[config.mk]
export PLATFORM = asap7
export DESIGN_NAME = mem_port_arbiter_flat
export DESIGN_NICKNAME = d
export VERILOG_FILES = /design/src/rtl/mem_port_arbiter_pkg.sv /design/src/rtl/mem_port_arbiter_if.sv /design/src/rtl/mem_port_arbiter_arb_pick.sv /design/src/rtl/mem_port_arbiter.sv /design/src/flat_wrapper.sv
export SDC_FILE = /design/constraint.sdc
export NUM_CORES = 1
export LEC_CHECK = 0
export ABC_AREA = 1
export BUFFER_PORTS_ARGS = -buffer_cell BUFx2_ASAP7_75t_R
export CAP_MARGIN = 20
export CELL_PAD_IN_SITES_DETAIL_PLACEMENT = 1
export CELL_PAD_IN_SITES_GLOBAL_PLACEMENT = 2
export CORE_MARGIN = 1
export CORE_UTILIZATION = 25
export CORNER = BC
export DETAILED_ROUTE_END_ITERATION = 10
export GPL_ROUTABILITY_DRIVEN = 0
export PLACE_DENSITY = 0.82
export SLEW_MARGIN = 0
export SYNTH_ARGS = -nofsm -noshare
export SYNTH_HDL_FRONTEND = slang
export SYNTH_HIERARCHICAL = 1
export SYNTH_MINIMUM_KEEP_SIZE = 0
export SYNTH_SLANG_ARGS = --single-unit
export TNS_END_PERCENT = 10
[constraint.sdc]
# times in ps, capacitances in fF
create_clock -name clk -period 350 [get_ports clk]
set_input_delay 17.5 -clock clk [delete_from_list [all_inputs] [get_ports clk]]
set_output_delay 17.5 -clock clk [all_outputs]
set_load 10 [all_outputs]
[src/rtl/mem_port_arbiter_pkg.sv]
// rtl/mem_port_arbiter_pkg.sv - shared state encoding and grant codes for the memory port arbiter
package mem_arb_pkg;

    typedef enum logic [1:0] {
        IDLE,
        BUSY_I,
        BUSY_D
    } state_t;

    localparam logic GRANT_I = 1'b0;
    localparam logic GRANT_D = 1'b1;

endpackage

[src/rtl/mem_port_arbiter_if.sv]
// rtl/mem_port_arbiter_if.sv - fetch, data and memory handshake bundle seen by the arbiter
interface mem_port_arbiter_if #(
    parameter int ADDR_W = 32,
    parameter int DATA_W = 32,
    parameter int BE_W   = DATA_W / 8
);
    logic              i_read;
    logic [ADDR_W-1:0] i_address;
    logic [DATA_W-1:0] i_readdata;
    logic              i_waitrequest;

    logic              d_read;
    logic              d_write;
    logic [ADDR_W-1:0] d_address;
    logic [DATA_W-1:0] d_writedata;
    logic [BE_W-1:0]   d_byteenable;
    logic [DATA_W-1:0] d_readdata;
    logic              d_waitrequest;

    logic [ADDR_W-1:0] m_address;
    logic              m_read;
    logic              m_write;
    logic [DATA_W-1:0] m_writedata;
    logic [BE_W-1:0]   m_byteenable;
    logic [DATA_W-1:0] m_readdata;
    logic              m_waitrequest;

    // Arbiter view: consumes requests and memory responses, drives everything else.
    modport master (
        input  i_read, i_address,
        output i_readdata, i_waitrequest,
        input  d_read, d_write, d_address, d_writedata, d_byteenable,
        output d_readdata, d_waitrequest,
        output m_address, m_read, m_write, m_writedata, m_byteenable,
        input  m_readdata, m_waitrequest
    );

    modport slave (
        output i_read, i_address,
        input  i_readdata, i_waitrequest,
        output d_read, d_write, d_address, d_writedata, d_byteenable,
        input  d_readdata, d_waitrequest,
        input  m_address, m_read, m_write, m_writedata, m_byteenable,
        output m_readdata, m_waitrequest
    );
endinterface

[src/rtl/mem_port_arbiter_arb_pick.sv]
// rtl/mem_port_arbiter_arb_pick.sv - combinational I/D grant select; ARB_ROUND_ROBIN_EN selects round-robin
module arb_pick
    import mem_arb_pkg::*;
(
    input  logic req_i,
    input  logic req_d,
    input  logic last_grant,
    output logic grant
);
`ifdef ARB_ROUND_ROBIN_EN
    always_comb begin
        if (req_i && req_d) grant = (last_grant == GRANT_D) ? GRANT_I : GRANT_D;
        else                grant = req_d ? GRANT_D : GRANT_I;
    end
`else
    logic unused_last_grant;
    assign unused_last_grant = last_grant;

    // Value with no request is don't-care; the FSM only samples it when a request exists.
    assign grant = (req_i && !req_d) ? GRANT_I : GRANT_D;
`endif
endmodule

[src/rtl/mem_port_arbiter.sv]
// rtl/mem_port_arbiter.sv - shares one memory port between fetch and data; ARB_ROUND_ROBIN_EN enables fair arbitration
module mem_port_arbiter
    import mem_arb_pkg::*;
#(
    parameter int ADDR_W = 32,
    parameter int DATA_W = 32,
    parameter int BE_W   = DATA_W / 8
) (
    input  logic                 clk,
    input  logic                 reset,
    mem_port_arbiter_if.master   bus,
    output logic                 grant_data
);
    state_t            state_q, state_d;
    logic              grant_q, grant_d;
    logic [DATA_W-1:0] i_rdata_q, d_rdata_q;
    logic              req_i, req_d, pick, last_grant;
    logic              done_i, done_d;

    logic [ADDR_W-1:0] m_address;
    logic              m_read, m_write;
    logic [DATA_W-1:0] m_writedata;
    logic [BE_W-1:0]   m_byteenable;

    assign req_i  = bus.i_read;
    assign req_d  = bus.d_read | bus.d_write;
    assign done_i = (state_q == BUSY_I) && req_i && !bus.m_waitrequest;
    assign done_d = (state_q == BUSY_D) && req_d && !bus.m_waitrequest;

`ifdef ARB_ROUND_ROBIN_EN
    logic last_grant_q;
    always_ff @(posedge clk or posedge reset) begin
        if (reset)                              last_grant_q <= GRANT_I;
        else if (state_q == IDLE && (req_i || req_d)) last_grant_q <= pick;
    end
    assign last_grant = last_grant_q;
`else
    assign last_grant = GRANT_I;
`endif

    arb_pick u_pick (
        .req_i      (req_i),
        .req_d      (req_d),
        .last_grant (last_grant),
        .grant      (pick)
    );

    always_ff @(posedge clk or posedge reset) begin
        if (reset) begin
            state_q   <= IDLE;
            grant_q   <= GRANT_I;
            i_rdata_q <= '0;
            d_rdata_q <= '0;
        end else begin
            state_q <= state_d;
            grant_q <= grant_d;
            if (done_i) i_rdata_q <= bus.m_readdata;
            if (done_d) d_rdata_q <= bus.m_readdata;
        end
    end

    // The memory side is only driven from BUSY states, so reset drops strobes asynchronously.
    always_comb begin
        state_d      = state_q;
        grant_d      = grant_q;
        m_address    = '0;
        m_read       = 1'b0;
        m_write      = 1'b0;
        m_writedata  = '0;
        m_byteenable = '0;
        case (state_q)
            IDLE: begin
                if (req_i || req_d) begin
                    grant_d = pick;
                    state_d = (pick == GRANT_D) ? BUSY_D : BUSY_I;
                end
            end
            BUSY_I: begin
                m_address    = bus.i_address;
                m_read       = bus.i_read;
                m_byteenable = '1;
                if (!req_i || !bus.m_waitrequest) state_d = IDLE;
            end
            BUSY_D: begin
                m_address    = bus.d_address;
                m_read       = bus.d_read & ~bus.d_write;
                m_write      = bus.d_write;
                m_writedata  = bus.d_writedata;
                m_byteenable = bus.d_byteenable;
                if (!req_d || !bus.m_waitrequest) state_d = IDLE;
            end
            default: state_d = IDLE;
        endcase
    end

    assign bus.m_address     = m_address;
    assign bus.m_read        = m_read;
    assign bus.m_write       = m_write;
    assign bus.m_writedata   = m_writedata;
    assign bus.m_byteenable  = m_byteenable;

    assign bus.i_waitrequest = req_i & ~done_i;
    assign bus.d_waitrequest = req_d & ~done_d;
    assign bus.i_readdata    = done_i ? bus.m_readdata : i_rdata_q;
    assign bus.d_readdata    = done_d ? bus.m_readdata : d_rdata_q;
    assign grant_data        = grant_q;
endmodule

[src/flat_wrapper.sv]
// flat-port wrapper written by rule: the top's interface ports become plain ports
module mem_port_arbiter_flat import mem_arb_pkg::*;
#(
    parameter int ADDR_W = 32,
    parameter int DATA_W = 32,
    parameter int BE_W   = DATA_W / 8
)
  (clk, reset, grant_data, bus_i_read, bus_i_address, bus_i_readdata, bus_i_waitrequest, bus_d_read, bus_d_write, bus_d_address, bus_d_writedata, bus_d_byteenable, bus_d_readdata, bus_d_waitrequest, bus_m_address, bus_m_read, bus_m_write, bus_m_writedata, bus_m_byteenable, bus_m_readdata, bus_m_waitrequest);
  mem_port_arbiter_if #(.ADDR_W(ADDR_W), .DATA_W(DATA_W), .BE_W(BE_W)) bus_i ();
  input  logic clk;
  input  logic reset;
  output logic grant_data;
  input wire logic [$bits(bus_i.i_read)-1:0] bus_i_read;
  input wire logic [$bits(bus_i.i_address)-1:0] bus_i_address;
  output wire logic [$bits(bus_i.i_readdata)-1:0] bus_i_readdata;
  output wire logic [$bits(bus_i.i_waitrequest)-1:0] bus_i_waitrequest;
  input wire logic [$bits(bus_i.d_read)-1:0] bus_d_read;
  input wire logic [$bits(bus_i.d_write)-1:0] bus_d_write;
  input wire logic [$bits(bus_i.d_address)-1:0] bus_d_address;
  input wire logic [$bits(bus_i.d_writedata)-1:0] bus_d_writedata;
  input wire logic [$bits(bus_i.d_byteenable)-1:0] bus_d_byteenable;
  output wire logic [$bits(bus_i.d_readdata)-1:0] bus_d_readdata;
  output wire logic [$bits(bus_i.d_waitrequest)-1:0] bus_d_waitrequest;
  output wire logic [$bits(bus_i.m_address)-1:0] bus_m_address;
  output wire logic [$bits(bus_i.m_read)-1:0] bus_m_read;
  output wire logic [$bits(bus_i.m_write)-1:0] bus_m_write;
  output wire logic [$bits(bus_i.m_writedata)-1:0] bus_m_writedata;
  output wire logic [$bits(bus_i.m_byteenable)-1:0] bus_m_byteenable;
  input wire logic [$bits(bus_i.m_readdata)-1:0] bus_m_readdata;
  input wire logic [$bits(bus_i.m_waitrequest)-1:0] bus_m_waitrequest;
  assign bus_i.i_read = bus_i_read;
  assign bus_i.i_address = bus_i_address;
  assign bus_i_readdata = bus_i.i_readdata;
  assign bus_i_waitrequest = bus_i.i_waitrequest;
  assign bus_i.d_read = bus_d_read;
  assign bus_i.d_write = bus_d_write;
  assign bus_i.d_address = bus_d_address;
  assign bus_i.d_writedata = bus_d_writedata;
  assign bus_i.d_byteenable = bus_d_byteenable;
  assign bus_d_readdata = bus_i.d_readdata;
  assign bus_d_waitrequest = bus_i.d_waitrequest;
  assign bus_m_address = bus_i.m_address;
  assign bus_m_read = bus_i.m_read;
  assign bus_m_write = bus_i.m_write;
  assign bus_m_writedata = bus_i.m_writedata;
  assign bus_m_byteenable = bus_i.m_byteenable;
  assign bus_i.m_readdata = bus_m_readdata;
  assign bus_i.m_waitrequest = bus_m_waitrequest;
  mem_port_arbiter #(.ADDR_W(ADDR_W), .DATA_W(DATA_W), .BE_W(BE_W)) u_core (.clk(clk), .reset(reset), .bus(bus_i), .grant_data(grant_data));
endmodule
[asap7_excerpts/config.mk]
# From asap7/config.mk (excerpt)
# A value set with ?= is a default, which the design's own settings replace.
export DONT_USE_CELLS          = *x1p*_ASAP7* *xp*_ASAP7*
export DONT_USE_CELLS          += SDF* ICG*
export IO_PLACER_H             ?= M4
export IO_PLACER_V             ?= M5
export PLACE_DENSITY ?= 0.60
export MIN_ROUTING_LAYER       ?= M2
export MIN_CLK_ROUTING_LAYER   ?= M4
export MAX_ROUTING_LAYER       ?= M7
[asap7_excerpts/tech.lef]
# From asap7/lef/asap7_tech_1x_201209.lef (excerpt)
LAYER M2
  TYPE ROUTING ;
  DIRECTION HORIZONTAL ;
  WIDTH 0.018 ;
  PITCH 0.045 0.036 ;
END M2
LAYER M3
  TYPE ROUTING ;
  DIRECTION VERTICAL ;
  PITCH 0.036 ;
  WIDTH 0.018 ;
END M3
LAYER M4
  TYPE ROUTING ;
  DIRECTION HORIZONTAL ;
  PITCH 0.048 ;
  WIDTH 0.024 ;
END M4
LAYER M5
  TYPE ROUTING ;
  DIRECTION VERTICAL ;
  PITCH 0.048 ;
  WIDTH 0.024 ;
END M5
LAYER M6
  TYPE ROUTING ;
  DIRECTION HORIZONTAL ;
  PITCH 0.064 ;
  WIDTH 0.032 ;
END M6
LAYER M7
  TYPE ROUTING ;
  DIRECTION VERTICAL ;
  PITCH 0.064 ;
  WIDTH 0.032 ;
  TYPE ROUTING ;
  DIRECTION VERTICAL ;
END M7
# From asap7/lef/asap7sc7p5t_28_R_1x_220121a.lef (excerpt)
SITE asap7sc7p5t
  CLASS CORE ;
  SIZE 0.054 BY 0.270 ;
END asap7sc7p5t
[asap7_excerpts/setRC.tcl]
# From asap7/setRC.tcl (excerpt)
# Resistance in kohm and capacitance in fF, per um of wire. Final timing uses extracted values instead.
set_layer_rc -layer M2 -resistance 4.62311E-02 -capacitance 1.84542E-01
set_layer_rc -layer M3 -resistance 3.63251E-02 -capacitance 1.53955E-01
set_layer_rc -layer M4 -resistance 2.03083E-02 -capacitance 1.89434E-01
set_layer_rc -layer M5 -resistance 1.93005E-02 -capacitance 1.71593E-01
set_layer_rc -layer M6 -resistance 1.18619E-02 -capacitance 1.76146E-01
set_layer_rc -layer M7 -resistance 1.25311E-02 -capacitance 1.47030E-01
set_wire_rc -signal -resistance 3.23151E-02 -capacitance 1.73323E-01
set_wire_rc -clock -resistance 5.13971E-02 -capacitance 1.44549E-01
[asap7_excerpts/cells.lib]
/* An excerpt, not the whole library; the values are those that the flow read. Cells: for some kinds
   of gate, the type with the most instances after synthesis of run 1. Some cells of the worst setup
   path after layout of run 1 are included. Some of that path's arcs have their delay table, in
   full. The other tables are samples, cut to their first index points. All files have the units and
   conditions of the first. Other cells, attributes and tables are omitted. */
/* asap7/lib/NLDM/asap7sc7p5t_INVBUF_RVT_FF_nldm_220122.lib.gz */
library (asap7sc7p5t_INVBUF_RVT_FF_nldm_211120) {
  delay_model : table_lookup;
  capacitive_load_unit (1,ff);
  leakage_power_unit : "1pW";
  time_unit : "1ps";
  voltage_unit : "1V";
  nom_temperature : 0;
  nom_voltage : 0.77;
  operating_conditions (PVT_0P77V_0C) {
    process : 1;
    temperature : 0;
    voltage : 0.77;
  }
  lu_table_template (delay_template_7x7_x1) {
    variable_1 : input_net_transition;
    variable_2 : total_output_net_capacitance;
  }
  cell (BUFx6f_ASAP7_75t_R) {
    area : 0.1458;
    pin (Y) {
      direction : output;
      function : "A";
      timing () {
        related_pin : "A";
        timing_sense : positive_unate;
        timing_type : combinational;
        cell_rise (delay_template_7x7_x1) {
          index_1 ("5, 10, 20, 40, 80, 160, 320");
          index_2 ("2.88, 5.76, 11.52, 23.04, 46.08, 92.16, 184.32");
          values ( \
            "11.1796, 12.8783, 15.8158, 21.211, 31.6714, 52.4367, 93.878", \
            "12.7552, 14.4453, 17.3573, 22.7503, 33.1754, 54.0266, 95.4381", \
            "15.2904, 17.0001, 19.9247, 25.3504, 35.7968, 56.5456, 97.9057", \
            "18.7636, 20.5212, 23.5191, 28.9429, 39.4394, 60.216, 101.649", \
            "23.2679, 25.1298, 28.2278, 33.6601, 44.03, 64.9119, 106.453", \
            "28.7549, 30.8306, 34.1025, 39.6278, 50.11, 70.8639, 112.367", \
            "34.8474, 37.2272, 40.9109, 46.8083, 57.3144, 77.7961, 119.399" \
          );
        }
      }
    }
    pin (A) {
      direction : input;
      capacitance : 1.33316;
    }
  }
  cell (INVx1_ASAP7_75t_R) {
    area : 0.04374;
    leakage_power () {
      value : 32.6162;
    }
    pin (Y) {
      direction : output;
      function : "!A";
    }
    pin (A) {
      direction : input;
      capacitance : 0.683716;
    }
  }
}
/* asap7/lib/NLDM/asap7sc7p5t_SIMPLE_RVT_FF_nldm_211120.lib.gz */
library (asap7sc7p5t_SIMPLE_RVT_FF_nldm_250407) {
  lu_table_template (delay_template_7x7) {
    variable_1 : input_net_transition;
    variable_2 : total_output_net_capacitance;
  }
  power_lut_template (power_template_7x7) {
    variable_1 : input_transition_time;
    variable_2 : total_output_net_capacitance;
  }
  cell (NAND2x1_ASAP7_75t_R) {
    area : 0.08748;
    cell_leakage_power : 73.0228;
    leakage_power () {
      value : 73.0228;
    }
    pin (Y) {
      direction : output;
      function : "(!A) + (!B)";
      timing () {
        related_pin : "B";
        timing_sense : negative_unate;
        timing_type : combinational;
        cell_fall (delay_template_7x7) {
          index_1 ("5, 10, 20, 40, 80, 160, 320");
          index_2 ("0.72, 1.44, 2.88, 5.76, 11.52, 23.04, 46.08");
          values ( \
            "5.07962, 6.60964, 9.56679, 15.401, 26.994, 50.1675, 96.4414", \
            "6.2146, 8.04685, 11.0664, 16.9149, 28.5445, 51.6913, 98.0291", \
            "7.52647, 9.95867, 13.8238, 19.9753, 31.6101, 54.7895, 101.113", \
            "9.01385, 12.2779, 17.3905, 25.3686, 37.7962, 60.9974, 107.375", \
            "10.4924, 14.7092, 21.5665, 32.2384, 48.427, 73.4517, 119.847", \
            "11.2839, 16.9624, 26.0131, 40.2937, 61.8858, 94.5008, 144.766", \
            "10.0819, 17.6799, 29.8127, 48.5209, 77.6413, 121.129, 186.739" \
          );
        }
      }
      internal_power () {
        related_pin : "B";
        rise_power (power_template_7x7) {
          index_1 ("5, 10");
          index_2 ("0.72, 1.44, 2.88");
          values ( \
            "0.258992, 0.283162, 0.305277", \
            "0.236216, 0.257186, 0.281577" \
          );
        }
      }
    }
    pin (A) {
      direction : input;
      capacitance : 1.07898;
    }
    pin (B) {
      direction : input;
      capacitance : 1.08055;
    }
  }
  cell (NOR2x2_ASAP7_75t_R) {
    area : 0.1458;
    pin (Y) {
      direction : output;
      function : "(!A * !B)";
      timing () {
        related_pin : "B";
        timing_sense : negative_unate;
        timing_type : combinational;
        cell_fall (delay_template_7x7) {
          index_1 ("5, 10, 20, 40, 80, 160, 320");
          index_2 ("1.44, 2.88, 5.76, 11.52, 23.04, 46.08, 92.16");
          values ( \
            "5.86813, 7.70801, 11.1926, 17.9782, 31.4243, 58.2218, 111.784", \
            "7.20706, 9.18673, 12.7118, 19.545, 33.0224, 59.8424, 113.377", \
            "8.93499, 11.553, 15.7468, 22.679, 36.2024, 63.0602, 116.682", \
            "11.2469, 14.6501, 20.1329, 28.7236, 42.6161, 69.531, 123.135", \
            "14.3224, 18.793, 26.023, 37.358, 54.6758, 82.4575, 136.105", \
            "18.4472, 24.3319, 33.7411, 48.7668, 71.5415, 106.529, 162.142", \
            "23.7494, 31.6237, 44.0818, 63.6772, 93.9787, 140.067, 210.148" \
          );
        }
      }
    }
    pin (A) {
      direction : input;
      capacitance : 2.10831;
    }
    pin (B) {
      direction : input;
      capacitance : 2.22658;
    }
  }
}
/* asap7/lib/NLDM/asap7sc7p5t_SEQ_RVT_FF_nldm_220123.lib */
library (asap7sc7p5t_SEQ_RVT_FF_nldm_220123) {
  power_lut_template (passive_power_template_7x1) {
    variable_1 : input_transition_time;
  }
  cell (DFFASRHQNx1_ASAP7_75t_R) {
    area : 0.37908;
    leakage_power () {
      value : 190.671;
    }
    pin (QN) {
      direction : output;
      function : "IQN";
    }
    pin (CLK) {
      direction : input;
      capacitance : 0.503152;
      internal_power () {
        when : "(!D * !RESETN * !SETN * !QN)";
        rise_power (passive_power_template_7x1) {
          index_1 ("5, 10");
          values ( \
            "0.3345, 0.32966" \
          );
        }
      }
    }
    pin (D) {
      direction : input;
      capacitance : 0.623429;
    }
    pin (RESETN) {
      direction : input;
      capacitance : 0.802909;
    }
    pin (SETN) {
      direction : input;
      capacitance : 1.16446;
    }
    ff (IQN,IQNN) {
      clear : "!SETN";
      clocked_on : "CLK";
      next_state : "!D";
      preset : "!RESETN";
    }
  }
}
Word-level counts from Yosys, hierarchy flattened

Index checks and enable logic that the tools add are counted.
Widths: inputs -> output; s select.

Eq/ne operators: 5
Multiplexer cells: 13
Bitwise gates (word level): 7
Reduce and logical (&&, ||, !) cells: 14

Operators with widths:

| kind               | count |
|---|---|
| $mux 32            | 3 |
| $pmux 32 s2        | 1 |
| $mux 2             | 4 |
| $pmux 4 s2         | 1 |
| $pmux 2 s3         | 1 |
| $logic_and 1x1->1  | 5 |
| $ne 2x2->1 const B | 2 |
| $and 1x1->1        | 3 |
| $logic_not 1->1    | 3 |
| $logic_or 1x1->1   | 3 |
| $not 1->1          | 3 |
| $reduce_and 3->1   | 1 |
| $eq 2x1->1 const B | 1 |
| $eq 2x2->1 const B | 1 |
| $logic_not 2->1    | 1 |
| $mux 1             | 2 |
| $ne 2x1->1 const B | 1 |
| $pmux 1 s2         | 1 |
| $reduce_and 2->1   | 1 |
| $or 1x1->1         | 1 |

Flip-flop bits (word level): 67
Bits of input ports: 138
Output and inout bits: 137

Logic depth before layout (Yosys ltp)

Gate-level depths: netlist of run 1.

Word-level depth: 6
Mapped depth: 7

By module

Netlist of run 1, hierarchy kept.

Modules (own cells, without submodules):

| module           | instances | cells an instance | area an instance (um2) | sequential area each (um2) |
|---|---|---|---|---|
| mem_port_arbiter | 1         | 455               | 60.347                 | 25.398 |
| arb_pick         | 1         | 2                 | 0.204                  | 0.000 |

Worst setup path before layout of run 1

Ideal clock, no wire load.

Kind: reg-to-reg
From: reg u_core.state_q[1]
To: reg u_core.d_rdata_q[0]
Arrival: 173.6 ps
Setup slack: 156.2 ps
Cell stages (with the launch flop): 8
Period minus slack after synthesis: 193.8 ps
Path through: DFFASRHQNx1 INVx3 NAND2x2 NOR2x2 NAND2x2 BUFx6f NAND2x1 NAND2x1

Longest elaborated chain between the ends: 4

Ends and longest elaborated chain:

| what                           | RTL line               | text |
|---|---|---|
| from (decl)                    | mem_port_arbiter.sv:14 | `state_t state_q, state_d;` |
| from (signal assigned)         | mem_port_arbiter.sv:55 | `state_q <= state_d;` |
| $eq 2x2->1                     | mem_port_arbiter.sv:28 | `assign done_d = (state_q == BUSY_D) && req_d && !bus.m_waitrequest;` |
| $logic_and 1x1->1 (2 in a row) | mem_port_arbiter.sv:28 |  |
| $mux 32                        | --                     |  |
| named net bus_d_readdata[0]    | flat_wrapper.sv:22     | `output wire logic [$bits(bus_i.d_readdata)-1:0] bus_d_readdata;` |
| to (signal assigned)           | mem_port_arbiter.sv:58 | `if (done_d) d_rdata_q <= bus.m_readdata;` |
| to (decl)                      | mem_port_arbiter.sv:16 | `logic [DATA_W-1:0] i_rdata_q, d_rdata_q;` |

The timed path passes the listed nets, and every way through them passes these cells.
A chain may end at the register's enable or synchronous reset.

Worst setup path after layout of run 1

From: reg u_core.state_q[1]
To: out bus_d_readdata[30]

Longest elaborated chain between the ends: 4

Ends and longest elaborated chain:

| what                           | RTL line                | text |
|---|---|---|
| $eq 2x2->1                     | mem_port_arbiter.sv:28  |  |
| $logic_and 1x1->1 (2 in a row) | mem_port_arbiter.sv:28  |  |
| $mux 32                        | mem_port_arbiter.sv:105 | `assign bus.d_readdata = done_d ? bus.m_readdata : d_rdata_q;` |
| to (decl)                      | flat_wrapper.sv:22      |  |

No other way between the ends.

Use of the excerpt's cells after synthesis of run 1

Cells by type:

| cell                          | count | total area (um2) |
|---|---|---|
| INVx1                         | 102   | 4.461 |
| NAND2x1                       | 82    | 7.173 |
| DFFASRHQNx1                   | 67    | 25.398 |
| BUFx6f                        | 12    | 1.750 |
| NOR2x2                        | 4     | 0.583 |
| types not in the excerpt (17) | 190   | 21.185 |
| all cells                     | 457   | 60.551 |

Cell delays on the worst setup path of the routed design of run 1

Loads are pin plus wire capacitance. Wire resistance can move a delay away from a plain table lookup.

Kind: reg-to-output
Launch clock arrival: 45.9 ps

Arcs:

| cell        | timing arc | edge in and out | input wire delay (ps) | slew at the input (ps) | load (fF) | arc delay (ps) | output arrival (ps) |
|---|---|---|---|---|---|---|---|
| DFFASRHQNx1 | CLK->QN    | rise->rise      | 0.0                   | 16.5                   | 5.07      | 56.8           | 102.7 |
| INVx3       | A->Y       | rise->fall      | 0.3                   | 41.3                   | 31.28     | 34.6           | 137.7 |
| NAND2x2     | B->Y       | fall->rise      | 4.9                   | 65.6                   | 2.28      | 19.1           | 161.7 |
| NOR2x2      | B->Y       | rise->fall      | 0.2                   | 21.4                   | 3.70      | 12.9           | 174.8 |
| NAND2x2     | B->Y       | fall->rise      | 0.3                   | 17.6                   | 23.18     | 35.7           | 210.7 |
| BUFx6f      | A->Y       | rise->rise      | 4.6                   | 82.4                   | 20.74     | 29.5           | 244.8 |
| NAND2x1     | B->Y       | rise->fall      | 7.8                   | 36.8                   | 1.15      | 10.6           | 263.2 |
| NAND2x1     | A->Y       | fall->rise      | 0.1                   | 14.0                   | 1.64      | 13.2           | 276.5 |
| BUFx2       | A->Y       | rise->rise      | 0.2                   | 18.0                   | 10.27     | 28.5           | 305.2 |

Arrival: 306.1 ps
Required time: 332.5 ps
Setup slack: 26.4 ps

==> results.json, run 1 <==
{
  "drtIter0Drc": 115,
  "setup_slack_ps": 26.4,
  "placed_cell_area_sq_um": 84.3,
  "grt_max_degree": 68,
  "rows": 57,
  "synthCells": 457,
  "fin_crit_sh": 0.925,
  "cap_violations": 0,
  "crit_start": "u_core/state_q[1]",
  "ant_nets": 0,
  "hold_class": "in2reg",
  "gr-total-overflow": 0,
  "dieArea_sq_um": 308,
  "design.core.area_sq_um": 239,
  "final_cell_mix": "BUFx2 (343), INVx1 (101), NAND2x1 (82)",
  "start_util": 0.254,
  "final_core_util": 0.382,
  "grt_pass1_vias": 5543,
  "hold_violations": 0,
  "postLayoutCellArea_sq_um": 91.0,
  "power_leakage_nw": 43.6,
  "avgSynthCellArea_sq_um": 0.132,
  "preCtsSetupSlack_ps": 80.9,
  "yosys_warnings": 34,
  "p_sw_frac": 0.581,
  "synth_top_cell_by_area": "DFFASRHQNx1",
  "cp_slowest_stage_delay_ps": 57,
  "tns_ps": 0,
  "clock_latency_ps": 46,
  "arrival_ps": 306,
  "crit_chain": "INVx3, NAND2x2, NOR2x2, NAND2x2, BUFx6f, NAND2x1, NAND2x1, BUFx2",
  "htreeDepth": 3,
  "cp_top_family": "buffers and inverters",
  "path_buf_inv": 3,
  "grt_pass1_wl_mm": 2.92,
  "netlist_area_sq_um": 60.6,
  "cts_root_buffer": "BUFx4",
  "io_pins": 275,
  "hp-start": "bus_d_read",
  "wl_mm": 1.96,
  "synthDistinctLibCells": 22,
  "drive_above_1_share": 0.462,
  "required_ps": 333,
  "slowest_stage": "DFFASRHQNx1",
  "nNetsFinal": 994,
  "cts_buffer_depth": 2,
  "ys_seq_area_frac": 0.419,
  "dr.pass1.iters": 4,
  "clkSlewWorstSetupHoldPaths_ps": 16,
  "postCtsSetupRepairBufs": 0,
  "synth_async_sr_flop_share": 1.00,
  "die_w_microns": 17.6,
  "relSlewSlack": 0.232,
  "sequentialPowerShare": 0.209,
  "path_class": "reg2out",
  "p_int_mw": 1.08,
  "status": "finished, final reports clean",
  "fmax_mhz": 3090,
  "cts-resized-gates": 0,
  "io_buffers": 274,
  "synth_top_area_frac": 0.419,
  "clock-sinks": 67,
  "diodes": 0,
  "period_needed_ps": 324,
  "pwr-share-clk": 0.084,
  "power.switching_mw": 1.50,
  "place_hpwl_mm": 1.50,
  "cts_buffers": 9,
  "die_y_microns": 17.6,
  "ys_ff_latch": 67,
  "vias": 5547,
  "power_frac_comb": 0.707,
  "irDropWorstVdd_v": 0.00645,
  "vias_per_cell": 5.69,
  "critPathCaptureType": "output pin",
  "synthFlopType": "DFFASRHQNx1",
  "rsz0062_at_grt": "no",
  "powerDensity_nw_per_um2": 28300,
  "path_max_fanout": 36,
  "drc_errors": 0,
  "wire_per_inst_microns": 2.01,
  "track_usage": 0.0748,
  "startpoint_type": "register",
  "tritoncts": "done",
  "drv_slew": 0,
  "skew_ps": 2.43,
  "tightest_slew_ps": 246,
  "hold_buffers": 68,
  "area_growth_syn_to_layout_pct": 50.3,
  "timing.rr.start": "u_core/state_q[1]",
  "setup_viol": 0,
  "layout_commonest_cell": "BUFx2",
  "yosys-top-cells-area": "DFFASRHQNx1 (42%), AOI21x1 (13%), NAND2x1 (12%), INVx1 (7.4%), AO22x1 (6.9%)"
}
[cell usage after synthesis (4+ instances only)]
library cell,number
AO21x1,6
AO22x1,32
BUFx2,13
INVx1,102
AND3x1,34
DFFASRHQNx1,67
NAND2x2,20
NAND2x1,82
AOI21x1,66
NOR2x1,4
BUFx6f,12
NOR2x2,4
[registers in the layout, indices dropped and copies added (netlist names)]
name and count:
u_core/d_rdata_q 32, u_core/grant_data 1, u_core/i_rdata_q 32, u_core/state_q 2
[worst paths after layout]
check                      slack, ps  depth (start not counted)              endpoint
setup / recovery                  26                          8    bus_d_readdata[30]
hold / removal                     7                          4     u_core/grant_data
setup reg to reg                 106                          7  u_core/d_rdata_q[26]
hold reg to reg                   39                          1     u_core/grant_data
max in group asynchronous        276                          2  u_core/d_rdata_q[23]
min in group asynchronous         13                          2  u_core/d_rdata_q[19]
[final cells by class]
type / instances / area (sq um)
clock inverter: 3 / 0.248
sequential: 67 / 25.4
multi-input combinational: 252 / 26.9
clock buffer: 13 / 1.52
tap: 114 / 3.32
inverter: 106 / 4.74
fill: 1622 / 147
timing repair buffer: 353 / 26.0
tie: 67 / 2.93
[metrics by stage]
step | hold WS [ps] | std cells | power (mW)
floorplan | 17.2 | 522 | 2.00
global placement | 34.1 | 891 | 2.36
detailed placement | 34.8 | 891 | 2.36
CTS | 4.87 | 975 | 2.60
global route | 5.02 | 975 | 2.66
finish | 6.55 | 975 | 2.58
[power groups by stage]
stage          Sequential [mW]  Combinational, mW  Clock (mW)
6_report                 0.540               1.82       0.216
4_1_cts                  0.541               1.84       0.222
3_3_place_gp             0.546               1.81           0
2_1_floorplan            0.544               1.46           0
3_5_place_dp             0.549               1.81           0
5_1_grt                  0.546               1.88       0.230
[logic make-up (layout without fill, tap and decap cells)]
group	Yosys count	in the layout	synth area share
DFF	67	67	0.419
AOI/OAI and AO/OA	106	106	0.209
other	2	67	0.00144
buffers and inverters	136	475	0.135
and+or+nand+nor	146	146	0.235
[metal layers]
metal | up-vias | global-route usage | routed length, microns
M7 | - | 0 | 0
M6 | 0 | 0 | 0
M1 | 2142 | - | -
M2 | 2874 | 0.160 | 712
M4 | 170 | 0.0393 | 247
M5 | 0 | 0.0349 | 180
M3 | 361 | 0.137 | 818
[worst min-delay path: cells and delay by family]
family	cells	cell delay [ps]
AND/OR/NAND/NOR	1	12
buffers and inverters	1	12
AO/OA/AOI/OAI	2	22
Note: power is estimated with default switching activity, not from simulation.
==> run 2: changes to the inputs <==
--- a/config.mk
+++ b/config.mk
@@ -5,7 +5,6 @@
 export SDC_FILE = /design/constraint.sdc
 export NUM_CORES = 1
 export LEC_CHECK = 0
-export ABC_AREA = 1
 export BUFFER_PORTS_ARGS = -buffer_cell BUFx2_ASAP7_75t_R
 export CAP_MARGIN = 20
 export CELL_PAD_IN_SITES_DETAIL_PLACEMENT = 1
@@ -15,7 +14,7 @@
 export CORNER = BC
 export DETAILED_ROUTE_END_ITERATION = 10
 export GPL_ROUTABILITY_DRIVEN = 0
-export PLACE_DENSITY = 0.82
+export PLACE_DENSITY = 0.84
 export SLEW_MARGIN = 0
 export SYNTH_ARGS = -nofsm -noshare
 export SYNTH_HDL_FRONTEND = slang
==> results.json, run 2 <==
{
  "hold_class": "in2reg",
  "io_pins": 275,
  "rows": 54,
  "cp_top_family": "simple AND/OR/NAND/NOR gates",
  "synth_most_common_cell": "INVx1",
  "p_sw_frac": 0.550,
  "synthFlopType": "DFFASRHQNx1",
  "cts_buffers": 9,
  "die_y_microns": 16.9,
  "synth_top_cell_by_area": "DFFASRHQNx1",
  "grt.busiest_layer": "M2",
  "htreeDepth": 3,
  "tns_ps": 0,
  "drc_errors": 0,
  "slowest_stage": "AND4x2",
  "die_w_microns": 16.9,
  "tritoncts": "done",
  "ys_seq_area_frac": 0.457,
  "final_core_util": 0.379,
  "use_m2": 0.180,
  "final_cell_mix": "BUFx2 (302), INVx1 (70), DFFASRHQNx1 (67), TIEHIx1 (67), AO21x1 (36)",
  "wl_mm": 2.15,
  "skew_ps": 2.25,
  "tightest_slew_ps": 226,
  "io_buffers": 274,
  "power_leakage_nw": 39.5,
  "pwr-share-clk": 0.111,
  "clock_latency_ps": 47,
  "arrival_ps": 277,
  "avgSynthCellArea_sq_um": 0.138,
  "largestRegisters": "u_core/d_rdata_q x32, u_core/i_rdata_q x32, u_core/state_q x2",
  "cp_slowest_stage_delay_ps": 72,
  "irDropWorstVdd_v": 0.00511,
  "cap_violations": 0,
  "track_usage": 0.0873,
  "synthDistinctLibCells": 30,
  "cts_buffer_depth": 2,
  "drive_above_1_share": 0.491,
  "netlist_area_sq_um": 55.6,
  "nNetsFinal": 876,
  "m4_usage": 0.0400,
  "sequentialPowerShare": 0.223,
  "postCtsSetupRepairBufs": 0,
  "synth_async_sr_flop_share": 1.00,
  "period_needed_ps": 295,
  "drtIter0Drc": 127,
  "synth_top_area_frac": 0.457,
  "area_growth_syn_to_layout_pct": 47.5,
  "yosys-top-cells-area": "DFFASRHQNx1 (46%), AO22x1 (7.6%), AND5x1 (6.7%), OR5x1 (6.7%), OA21x2 (5.9%)",
  "grt_pass1_vias": 5383,
  "drv_slew": 0,
  "critPathCaptureType": "output pin",
  "clkSlewWorstSetupHoldPaths_ps": 17,
  "vias_per_cell": 6.65,
  "hold_violations": 0,
  "required_ps": 333,
  "dieArea_sq_um": 286,
  "rsz0062_at_grt": "no",
  "path_class": "reg2out",
  "postLayoutCellArea_sq_um": 82.0,
  "ys_ff_latch": 67,
  "placed_cell_area_sq_um": 78.0,
  "layout_commonest_cell": "BUFx2",
  "powerDensity_nw_per_um2": 27200,
  "ant_nets": 0,
  "wire_per_inst_microns": 2.52,
  "synth_common_cells": "INVx1 (71), DFFASRHQNx1 (67), AO21x1 (36), BUFx2 (36), AND3x1 (33)",
  "start_util": 0.257,
  "grt_use_m3": 0.176,
  "gr-total-overflow": 0,
  "fmax_mhz": 3390,
  "place_hpwl_mm": 1.65,
  "design.core.area_sq_um": 217,
  "yosys_warnings": 34,
  "power.switching_mw": 1.23,
  "diodes": 0,
  "status": "finished, final reports clean",
  "cts_root_buffer": "BUFx4",
  "fin_crit_sh": 0.843,
  "clock-sinks": 67,
  "dr.pass1.iters": 3,
  "crit_chain": "INVx3, AND4x2, OA21x2, BUFx2",
  "grt_max_degree": 70,
  "startpoint_type": "register",
  "vias": 5660,
  "n_fill_cell": 1430,
  "grt_pass1_wl_mm": 3.11,
  "p_int_mw": 1.00,
  "path_buf_inv": 2,
  "setup_viol": 0,
  "path_max_fanout": 36,
  "relSlewSlack": 0.293,
  "synthCells": 404,
  "power_frac_comb": 0.666
}
-- run 2: cell types whose count changed in the layout (fill, tap and decap cells not counted), moves of 32 or more --
cell | before | now
AOI21x1 | 66 | 1
OR5x1 | 0 | 32
BUFx2 | 343 | 302
NAND2x1 | 82 | 0
AND5x1 | 0 | 32
OA21x2 | 0 | 32
-- run 2: cells by family (layout without fill, tap and decap cells) --
family / count (synthesis) / after routing / share of synthesized area
buffers and inverters: 121 / 395 / 0.131
AND/OR/NAND/NOR: 111 / 111 / 0.214
AO/OA/AOI/OAI: 103 / 103 / 0.197
flip-flops: 67 / 67 / 0.457
other: 2 / 67 / 0.00157
-- run 2: routing by layer --
metal / wire length [microns] / part of all wire
M2: 765 / 0.36
M3: 999 / 0.47
M4: 284 / 0.13
M5: 97 / 0.045
M6: 0 / 0
M7: 0 / 0
-- run 2: power by group through the flow --
stage | registers, mW | logic [mW] | clock network [mW]
after floorplan | 0.498 | 1.18 | 0
after global placement | 0.503 | 1.47 | 0
after detailed placement | 0.505 | 1.48 | 0
after CTS | 0.497 | 1.49 | 0.252
after global routing | 0.501 | 1.52 | 0.260
final | 0.496 | 1.48 | 0.248
-- run 2: worst paths after layout --
kind	depth (start not counted)	endpoint	slack [ps]	from
min reg2reg	1	u_core/grant_data	40	u_core/grant_data
max in group asynchronous	2	u_core/state_q[1]	288	reset
min in group asynchronous	2	u_core/i_rdata_q[1]	18	reset
max reg2reg	3	u_core/d_rdata_q[23]	134	u_core/state_q[1]
max	4	bus_d_readdata[23]	55	u_core/state_q[1]
min	3	u_core/i_rdata_q[13]	2	bus_m_readdata[13]
-- run 2: through the flow --
stage          setup slack, ps  hold slack, ps  instances  total power [mW]
2_1_floorplan              165            23.7        469              1.68
3_3_place_gp               109            40.0        808              1.98
3_5_place_dp               107            39.8        808              1.98
4_1_cts                   52.7           0.163        846              2.24
5_1_grt                   43.3           0.509        851              2.28
6_report                  55.0            2.29        851              2.23
-- run 2: final cells by class --
cell class / instances / area (sq um) / share of cell area
flip-flops and latches: 67 / 25.4 / 0.310
multi-input cells: 214 / 22.8 / 0.279
repair buffers: 305 / 22.3 / 0.272
inverters: 74 / 3.34 / 0.0407
well taps: 108 / 3.15 / 0.0384
tie cells: 67 / 2.93 / 0.0358
clock buffers: 14 / 1.87 / 0.0228
clock inverters: 2 / 0.160 / 0.00196
-- run 2: what timing repair did --
item / in CTS / in global routing
resized for setup: 0 / 0
hold endpoints to repair: 22 / 5
hold buffers: 22 / 5
-- run 2: worst min-delay path: stages --
cell and delay (ps):
BUFx2 12, AND5x1 17, AO21x1 15
